$ cat src/rtl/mss_gpio_irq_conditioner.sv
//------------------------------------------------------------------------------
// Module  : mss_gpio_irq_conditioner
// Brief   : N-channel GPIO synchroniser/debouncer with edge/level interrupt
//           detection, sticky pending bits and one masked, registered IRQ line.
// Revision: 1.0 - initial release
//------------------------------------------------------------------------------
`default_nettype none

module mss_gpio_irq_conditioner #(
  parameter int N_CH        = 8,
  parameter int SYNC_STAGES = 2,
  parameter int DEB_CYCLES  = 16
) (
  input  logic                FAB_CCC_GL0,
  input  logic                FAB_RESET_N,
  input  logic [N_CH-1:0]     GPIO_IN,
  input  logic [2*N_CH-1:0]   IRQ_MODE,
  input  logic [N_CH-1:0]     IRQ_EN,
  input  logic [N_CH-1:0]     IRQ_CLR,
  output logic [N_CH-1:0]     GPIO_DB,
  output logic [N_CH-1:0]     IRQ_PEND,
  output logic                IRQ_OUT
);

  localparam int                c_cnt_w    = $clog2(DEB_CYCLES + 1);
  localparam logic [c_cnt_w-1:0] c_cnt_last = c_cnt_w'(DEB_CYCLES - 1);

  localparam logic [1:0] c_mode_rise  = 2'b00;
  localparam logic [1:0] c_mode_fall  = 2'b01;
  localparam logic [1:0] c_mode_both  = 2'b10;
  localparam logic [1:0] c_mode_level = 2'b11;

  logic [N_CH-1:0] r_db;
  logic [N_CH-1:0] r_pend;
  logic            r_irq_out;
  logic [N_CH-1:0] w_db_nxt;
  logic [N_CH-1:0] w_evt;

  generate
    for (genvar g = 0; g < N_CH; g++) begin : g_ch
      logic [SYNC_STAGES-1:0] r_sync;
      logic [c_cnt_w-1:0]     r_cnt;
      logic                   w_s;
      logic                   w_acc;

      always_ff @(posedge FAB_CCC_GL0 or negedge FAB_RESET_N) begin
        if (!FAB_RESET_N) begin
          r_sync <= '0;
        end else begin
          r_sync <= {r_sync[SYNC_STAGES-2:0], GPIO_IN[g]};
        end
      end

      assign w_s   = r_sync[SYNC_STAGES-1];
      assign w_acc = (w_s != r_db[g]) && (r_cnt == c_cnt_last);

      // Counter only runs while the synchronised level disagrees with GPIO_DB,
      // so a return to the old level restarts qualification from zero.
      always_ff @(posedge FAB_CCC_GL0 or negedge FAB_RESET_N) begin
        if (!FAB_RESET_N) begin
          r_cnt <= '0;
        end else if ((w_s == r_db[g]) || w_acc) begin
          r_cnt <= '0;
        end else begin
          r_cnt <= r_cnt + 1'b1;
        end
      end

      assign w_db_nxt[g] = w_acc ? w_s : r_db[g];

      // Level mode looks at the value GPIO_DB takes this edge, so the pending
      // bit rises together with GPIO_DB and a clear only sticks once it falls.
      always_comb begin
        w_evt[g] = 1'b0;
        case (IRQ_MODE[2*g+1 -: 2])
          c_mode_rise:  w_evt[g] = w_acc &  w_s;
          c_mode_fall:  w_evt[g] = w_acc & ~w_s;
          c_mode_both:  w_evt[g] = w_acc;
          c_mode_level: w_evt[g] = w_db_nxt[g];
          default:      w_evt[g] = 1'b0;
        endcase
      end
    end
  endgenerate

  always_ff @(posedge FAB_CCC_GL0 or negedge FAB_RESET_N) begin
    if (!FAB_RESET_N) begin
      r_db      <= '0;
      r_pend    <= '0;
      r_irq_out <= 1'b0;
    end else begin
      r_db      <= w_db_nxt;
      r_pend    <= w_evt | (r_pend & ~IRQ_CLR);
      r_irq_out <= |(r_pend & IRQ_EN);
    end
  end

  assign GPIO_DB  = r_db;
  assign IRQ_PEND = r_pend;
  assign IRQ_OUT  = r_irq_out;

endmodule

`default_nettype wire

$ cat config.mk
export PLATFORM = asap7
export DESIGN_NAME = mss_gpio_irq_conditioner
export DESIGN_NICKNAME = d
export VERILOG_FILES = /design/src/rtl/mss_gpio_irq_conditioner.sv
export SDC_FILE = /design/constraint.sdc
export NUM_CORES = 1
export LEC_CHECK = 0
export BUFFER_PORTS_ARGS = -buffer_cell BUFx4_ASAP7_75t_R
export CELL_PAD_IN_SITES_DETAIL_PLACEMENT = 0
export CELL_PAD_IN_SITES_GLOBAL_PLACEMENT = 1
export CORE_MARGIN = 0.5
export CORE_UTILIZATION = 45
export CORNER = TC
export CTS_BUF_LIST = BUFx16f_ASAP7_75t_R
export DETAILED_ROUTE_END_ITERATION = 12
export GPL_TIMING_DRIVEN = 0
export PLACE_DENSITY = 0.79
export SYNTH_ARGS = -nofsm -noshare
export SYNTH_HDL_FRONTEND = slang
export SYNTH_SLANG_ARGS = --single-unit
$ cat constraint.sdc
# times in ps, capacitances in fF
create_clock -name FAB_CCC_GL0 -period 280 [get_ports FAB_CCC_GL0]
set_input_delay 56 -clock FAB_CCC_GL0 [delete_from_list [all_inputs] [get_ports FAB_CCC_GL0]]
set_output_delay 56 -clock FAB_CCC_GL0 [all_outputs]
set_load 0.5 [all_outputs]
Word-level counts from Yosys, hierarchy flattened

Index checks and enable logic that the tools add are counted.

Bits in writable memories: 0
Latch bits: 0
Word-level logic and storage cells: 152
Memories: 0
Memory bits (read-only): 0
Output and inout bits: 17
Input port bits: 42
Bits in registers: 73

Reduce and logical (&&, ||, !) cells: 25
Shift operators: 0
Equality and inequality tests: 48
Bitwise gates (word level): 28
Div/mod/pow operators: 0
$add $sub $neg: 8
$lt $le $gt $ge: 0
Mux-type cells: 24
Multipliers: 0

Operators with widths:

| operator                                      | count |
|---|---|
| adder 5 x 1 -> 5 bit, second input constant   | 8 |
| == test 5 x 4 -> 1 bit, second input constant | 8 |
| two-way mux 5 bit                             | 8 |
| == test 2 bit, second input constant          | 16 |
| case mux 1 bit (4 select lines)               | 8 |
| AND 1 bit                                     | 16 |
| AND 8 bit                                     | 2 |
| == test 2 x 1 -> 1 bit, second input constant | 8 |
| logical NOT 2 bit                             | 8 |
| == test 1 bit                                 | 8 |
| logical AND 1 bit                             | 8 |
| logical OR 1 bit                              | 8 |
| two-way mux 1 bit                             | 8 |
| inequality test 1 bit                         | 8 |
| NOT 1 bit                                     | 8 |
| NOT 8 bit                                     | 1 |
| bitwise OR 8 bit                              | 1 |
| OR reduction 8 bit                            | 1 |

Depth between registers and ports, before layout

Gate-level depths: netlist (run 1).

Depth after elaboration: 5
Mapped depth: 4
Gate-level depth less buffers: 4

Least setup slack after synthesis (run 1)

Ideal clock, no wire load.

Path kind: flip-flop to flip-flop
Start point: reg g_ch[1].r_cnt[0]
End point: reg r_pend[1] (netlist: IRQ_PEND[1])
Cell stages (with the launch flop): 5
Slack: 67.1 ps
Data required time: 259.5 ps
Data arrival time: 192.5 ps
Setup time: 20.5 ps
Period minus slack after synthesis: 212.9 ps
Path through: DFFASRHQNx1 > OR4x2 > NOR2x2 > AND2x4 > AO221x2

Cells in the longest elaborated chain, start to end: 5
Elaborated cells on any way between the ends: 7
Classes of those cells: eq/ne: 1; mux: 2; bitwise: 3; reduce/logical: 1

Ends and longest elaborated chain:

| element                                         | RTL line | source |
|---|---|---|
| from (decl)                                     | 42       | `logic [c_cnt_w-1:0] r_cnt;` |
| from (signal assigned)                          | 65       | `r_cnt <= r_cnt + 1'b1;` |
| == test 5 x 4 -> 1 bit *                        | 55       | `assign w_acc = (w_s != r_db[g]) && (r_cnt == c_cnt_last);` |
| logical AND 1 bit *                             | 55       |  |
| two-way mux 1 bit, or another cell as far along | 69       | `assign w_db_nxt[g] = w_acc ? w_s : r_db[g];` |
| case mux 1 bit (4 select lines) *               | 75       | `case (IRQ_MODE[2*g+1 -: 2])` |
| bitwise OR 8 bit *                              | 93       | `r_pend <= w_evt \| (r_pend & ~IRQ_CLR);` |
| to (signal assigned)                            | 93       |  |
| to (decl)                                       | 34       | `logic [N_CH-1:0] r_pend;` |

Mark *: on every way between the ends. The rest lies on a longest branch, timed or not.

Worst setup path in the final report (run 1)

Start point: reg r_db[6] (netlist: GPIO_DB[6])
End point: out GPIO_DB[6]

RTL lines:

| element                | RTL line | source |
|---|---|---|
| from (decl)            | 33       | `logic [N_CH-1:0] r_db;` |
| from (signal assigned) | 92       | `r_db <= w_db_nxt;` |
| to (decl)              | 20       | `output logic [N_CH-1:0] GPIO_DB,` |

No word-level cell between the ends.

==> results of run 1 <==
==> per-stage QoR <==
| stage | cells | area (sq um) | total power, mW |
|---|---|---|---|
| floorplan | 380 | 52.5 | 0.271 |
| CTS | 530 | 63.9 | 0.650 |
| finish | 530 | 63.9 | 0.646 |
| detailed placement | 514 | 60.7 | 0.298 |
| global route | 530 | 63.9 | 0.666 |
| global placement | 514 | 60.7 | 0.297 |
==> synth_stat cells <==
master        n  share of area, %
AND2x2       18               3.2
AND2x4        2              0.59
AND3x1       26               4.6
AND3x2        2              0.41
AO21x1        8               1.4
AO221x2       4               1.3
AO22x1        4               1.1
AOI21x1      12               2.8
DFFASRHQNx1  73                56
INVx1        57               5.0
NAND2x1       8               1.4
NOR2x1        8               1.4
NOR2x2        4               1.2
OA211x2       4              0.94
OA21x2        4              0.83
OA22x2        4               1.2
OAI21x1      16               3.8
OR3x1        24               4.3
OR4x1         7               1.4
OR4x2         2              0.47
TIEHIx1       1             0.089
XNOR2x2       4               1.3
XOR2x2       16               5.2
==> final timing paths <==
path	to	depth (start not counted)
max in group asynchronous	g_ch[4].r_cnt[3]	1
worst max-delay path	GPIO_DB[6]	2
worst min-delay path	g_ch[0].r_sync[0]	1
min in group asynchronous	g_ch[1].r_cnt[2]	1
worst max register to register	IRQ_PEND[5]	4
worst min register to register	g_ch[6].r_sync[1]	1
==> registers in the layout, indices dropped and copies added, names as in the netlist <==
signal	cells
GPIO_DB	8
IRQ_PEND	8
IRQ_OUT	1
g_ch.r_cnt	40
g_ch.r_sync	16
==> kinds of logic (layout without fill, tap and decap cells) <==
family	after synthesis	after routing	share of synthesized area, %
AO/OA/AOI/OAI	56	56	13.3
AND/OR/NAND/NOR	101	101	19.0
flip-flops	73	73	56.0
XOR/XNOR	20	20	6.50
other	1	73	0.0886
buffers and inverters	57	131	5.05
==> where the power goes <==
group	internal, mW	leakage (nW)	switching [mW]	total [mW]
Sequential	0.213	11.3	0.0146	0.227
Combinational	0.0371	29.9	0.0302	0.0673
Clock	0.225	4.89	0.126	0.351
==> critical path, cell delays in order, from the launching register on <==
cell and delay (ps):
DFFASRHQNx1 74, INVx1 24, BUFx4 29
==> layout by cell type, fill, tap and decap left out, drive strengths merged, types with 8 or more instances in the layout <==
| cell type | n |
|---|---|
| AND2 | 20 |
| AND3 | 28 |
| AO21 | 8 |
| AOI21 | 12 |
| BUF | 67 |
| DFFASRHQN | 73 |
| INV | 64 |
| NAND2 | 8 |
| NOR2 | 12 |
| OAI21 | 16 |
| OR3 | 24 |
| OR4 | 9 |
| TIEHI | 73 |
| XOR2 | 16 |
==> layout make-up <==
cell class | count | area [sq um] | share of cell area, %
tap | 76 | 2.22 | 3.47
inverter | 57 | 2.49 | 3.90
sequential | 73 | 27.7 | 43.3
clock inverter | 7 | 0.365 | 0.570
tie | 73 | 3.19 | 5.00
clock buffer | 9 | 2.89 | 4.52
timing repair buffer | 58 | 5.92 | 9.26
multi-input combinational | 177 | 19.2 | 30.0
==> metal layers <==
layer	global-route usage [%]	wire length, um
M7	0	0
M6	0	0
M5	3.64	32
M4	2.47	41
M3	14.8	375
M2	16.5	287
==> results.yml, run 1 <==
yosys:
  yosysWarnings: 1
  synth_cell_type_count: 23
  seq_area_frac_synth_pct: 56.0
  synth_area_sq_um: 49.4
  yosys_register_bits: 73
  syn_area_per_cell_sq_um: 0.160
  synthCells: 308
cells_and_area:
  area_delta_synth_final_pct: 29.4
  n_antenna_cell: 0
  drive_above_1_share_pct: 29.7
  post-route-util_pct: 59.8
  fillers: 593
  layout.nets: 491
clocking:
  cts_buffer_depth: 2
  htreeDepth: 3
  clockRootBuffer: "BUFx16f"
  cts_buffers: 9
  cts.hold.buffers_added: 0
  clkTransAtPathRegs_ps: 11
  clock_latency_ps: 46
  cts.repair.resized: 0
  cts.sinks: 73
  cts_setup_buffers: 0
  tritoncts: "done"
global_route:
  grt_overflow: 0
  grt_max_degree: 74
  grt_usage_pct: 7.56
  grt_pass1_vias: 3104
  grt_pass1_wl_um: 1320
routing:
  wirelength_um: 736
  post-route-drc-count: 0
  postRouteAntennaNets: 0
  drt_iter0_markers: 82
  wire_per_inst_um: 1.39
  first_pass_iters: 3
  via_per_inst: 5.91
  num_vias: 3132
sta:
  finalSetupViolCount: 0
  fmax_mhz: 4340
  relSlewSlack_pct: 41.6
  hold_violations: 0
  fin_tns_setup_ps: 0
  period_needed_ps: 230
  finalCritPeriodShare_pct: 82.2
  setup_slack_ps: 49.8
  fin_skew_ps: 3.28
  worstMarginPinSlew_ps: 187
  holdWs_ps: 19.0
  drv_slew: 0
  rsz0062_at_grt: "no"
power_and_ir_drop:
  ir_worst_vdd_uv: 4080
  power.leakage_nw: 46.1
  powerDensity_mw_per_mm2: 10100
critical_path:
  r2r_start: "g_ch[5].r_cnt[0]"
  endpoint_kind: "output pin"
  crit_arrival_ps: 174
  cp-start-kind: "register"
  setup.worst_path.start: "GPIO_DB[6]"
  cp.required_ps: 224
  critical_path_peak_fanout: 5
  ff2ff_setup_slack_ps: 56
  crit_type: "reg -> out"
worst_hold_path:
  min-delay-start: "GPIO_IN[0]"
  hold_path_class: "in -> reg"
place:
  pre_cts_ws_ps: 59.1
  place.gp.congestion: 0.515
  hpwl_um: 553
  portBuffers: 58
floorplan:
  start_util_pct: 46.2
  dieHeight_um: 11.5
  die_area_sq_um: 132
  rows: 38
  dieWidth_um: 11.5
  boundaryPins: 59
  core_sq_um: 107
outcome:
  status: "completed"
run:
  maxCapViolations: 0
(Power assumes the default switching activity.)
==> run 2: changes to the inputs <==
--- a/config.mk
+++ b/config.mk
@@ -5,6 +5,7 @@
 export SDC_FILE = /design/constraint.sdc
 export NUM_CORES = 1
 export LEC_CHECK = 0
+export ABC_AREA = 1
 export BUFFER_PORTS_ARGS = -buffer_cell BUFx4_ASAP7_75t_R
 export CELL_PAD_IN_SITES_DETAIL_PLACEMENT = 0
 export CELL_PAD_IN_SITES_GLOBAL_PLACEMENT = 1
==> constraint.sdc (replaced) <==
# times in ps, capacitances in fF
create_clock -name FAB_CCC_GL0 -period 220 [get_ports FAB_CCC_GL0]
set_input_delay 44 -clock FAB_CCC_GL0 [delete_from_list [all_inputs] [get_ports FAB_CCC_GL0]]
set_output_delay 44 -clock FAB_CCC_GL0 [all_outputs]
set_load 0.5 [all_outputs]
==> run 2 against run 1 <==
Compared with the run above:
- sequential power grew 32%
- sequential share of layout area shrank 4.7 points
- first-iteration DRC count shrank 37%
- die area grew 11%
- worst hold slack lost 13 ps
- combinational power grew 84%
- wire length grew 16%
- register-to-register slack lost 49 ps
- final cell count grew 18%
==> results.yml, run 2 <==
critical_path:
  cp-start-kind: "register"
  crit_arrival_ps: 170
  crit_type: "reg -> out"
  endpoint_kind: "output pin"
  critical_path_peak_fanout: 4
  cp.required_ps: 176
  r2r_cells: 5
global_route:
  grt_overflow: 0
  grt_usage_pct: 7.66
  grt_max_degree: 74
  grt_pass1_wl_um: 1490
  grt_pass1_vias: 3517
sta:
  hold_violations: 0
  rsz0062_at_grt: "no"
  worstMarginPinSlew_ps: 199
  finalCritPeriodShare_pct: 97.2
  drv_slew: 0
  period_needed_ps: 214
  fin_tns_setup_ps: 0
  finalSetupViolCount: 0
  fin_skew_ps: 3.33
  fmax_mhz: 4670
  setup_slack_ps: 6.06
  relSlewSlack_pct: 37.7
cells_and_area:
  drive_above_1_share_pct: 29.9
  final_cell_mix: "73 x DFFASRHQNx1, 73 x TIEHIx1, 69 x INVx1"
  n_antenna_cell: 0
  post-route-util_pct: 60.3
  largest_reg_flops: 40
  layout.nets: 582
  reg_top3: "g_ch.r_cnt: 40 flops, g_ch.r_sync: 16 flops"
  max_flop_register: "g_ch.r_cnt"
  fin_cells: 625
  area_delta_synth_final_pct: 30.3
floorplan:
  rows: 40
  dieWidth_um: 12.1
  die_area_sq_um: 146
  boundaryPins: 59
  core_sq_um: 119
  start_util_pct: 46.3
  dieHeight_um: 12.1
clocking:
  clock_latency_ps: 48
  tritoncts: "done"
  cts_buffer_depth: 2
  clockRootBuffer: "BUFx16f"
  cts.hold.buffers_added: 0
  cts_buffers: 9
  cts.sinks: 73
  htreeDepth: 3
  clkTransAtPathRegs_ps: 11
worst_hold_path:
  min_path_cells: 1
  hold_path_class: "in -> reg"
yosys:
  synth_top_area_share_pct: 50.2
  syn_area_per_cell_sq_um: 0.146
  async_flop_share_pct: 100
  synth_area_sq_um: 55.1
  synthFlopType: "DFFASRHQNx1"
  yosys-top-cells-count: "73 x DFFASRHQNx1, 69 x INVx1, 50 x NAND2x1"
  yosys.cell_count.top_type: "DFFASRHQNx1"
  seq_area_frac_synth_pct: 50.2
  yosysWarnings: 1
  yosys_register_bits: 73
  synthCells: 377
  synth_cell_type_count: 22
  yosysTopAreaCell: "DFFASRHQNx1"
  synth.top_cells.by_area: "DFFASRHQNx1 50%, NAND2x1 7.9%, INVx1 5.5%"
place:
  hpwl_um: 627
  dp.cells: 587
  place.gp.congestion: 0.494
  pre_cts_ws_ps: 0.607
  portBuffers: 58
routing:
  wl_m2_um: 338
  num_vias: 3612
  drt_iter0_markers: 52
  wire_per_inst_um: 1.37
  wirelength_um: 854
  postRouteAntennaNets: 0
  first_pass_iters: 4
  wl_m4_um: 47
  route.m3.wl_um: 439
  via_per_inst: 5.78
  post-route-drc-count: 0
power_and_ir_drop:
  powerDensity_mw_per_mm2: 12300
  power.leakage_nw: 51.6
  ir_worst_vdd_uv: 6850
  power.total_mw: 0.885
outcome:
  status: "completed"
run:
  maxCapViolations: 0
## run 2: cell families (layout without fill, tap and decap cells)
group | after synthesis | count (layout) | share of synthesized area (%)
AO/OA/AOI/OAI | 81 | 81 | 17.2
XOR/XNOR | 14 | 14 | 4.08
buffers and inverters | 77 | 173 | 6.41
flip-flops | 73 | 73 | 50.2
other | 1 | 73 | 0.0794
AND/OR/NAND/NOR | 131 | 131 | 22.0
## run 2: power breakdown
part	internal, mW	total [mW]	switching [mW]
Combinational	0.0634	0.124	0.0608
Sequential	0.284	0.299	0.0150
Clock	0.290	0.462	0.172
## run 2: critical path: stages, from the launching register on
cell,delay [ps]
DFFASRHQNx1,81
INVx3,16
BUFx4,26
## run 2: per-stage QoR
stage / cell area [sq um] / hold slack [ps]
after detailed placement: 66.5 / 47.1
after global routing: 71.8 / 3.42
final: 71.8 / 5.77
after floorplan: 58.2 / 22.8
after CTS: 70.2 / 4.74
after global placement: 66.5 / 47.2
## run 2: layout make-up
class | count | area, sq um
Clock inverter | 7 | 0.481
Multi-Input combinational cell | 226 | 23.8
Tap cell | 80 | 2.33
Inverter | 77 | 3.53
Sequential cell | 73 | 27.7
Clock buffer | 9 | 2.89
Fill cell | 642 | 47.2
Timing Repair Buffer | 80 | 7.84
Tie cell | 73 | 3.19
## run 2: final timing paths
kind,from,endpoint,slack (ps)
min in group asynchronous,FAB_RESET_N,GPIO_DB[5],18
worst min-delay path,GPIO_IN[7],g_ch[7].r_sync[0],6
worst max register to register,GPIO_DB[3],IRQ_PEND[3],8
max in group asynchronous,FAB_RESET_N,GPIO_DB[0],142
worst max-delay path,GPIO_DB[3],GPIO_DB[3],6
worst min register to register,g_ch[6].r_sync[0],g_ch[6].r_sync[1],45
## run 2: routing by layer
| metal | vias to the layer above | global-route usage, % | part of all wire (%) |
|---|---|---|---|
| M6 | 0 | 0 | 0 |
| M4 | 48 | 2.45 | 5.5 |
| M7 | - | 0 | 0 |
| M3 | 134 | 14.9 | 51 |
| M1 | 1449 | - | - |
| M2 | 1981 | 17.7 | 40 |
| M5 | 0 | 2.81 | 3.4 |
## run 2: what timing repair did
item | 4_1_cts | 5_1_grt
endpoints found under the setup margin | 4 | 12
gates cloned | 0 | 0
resized for setup | 0 | 0
setup buffers | 4 | 18
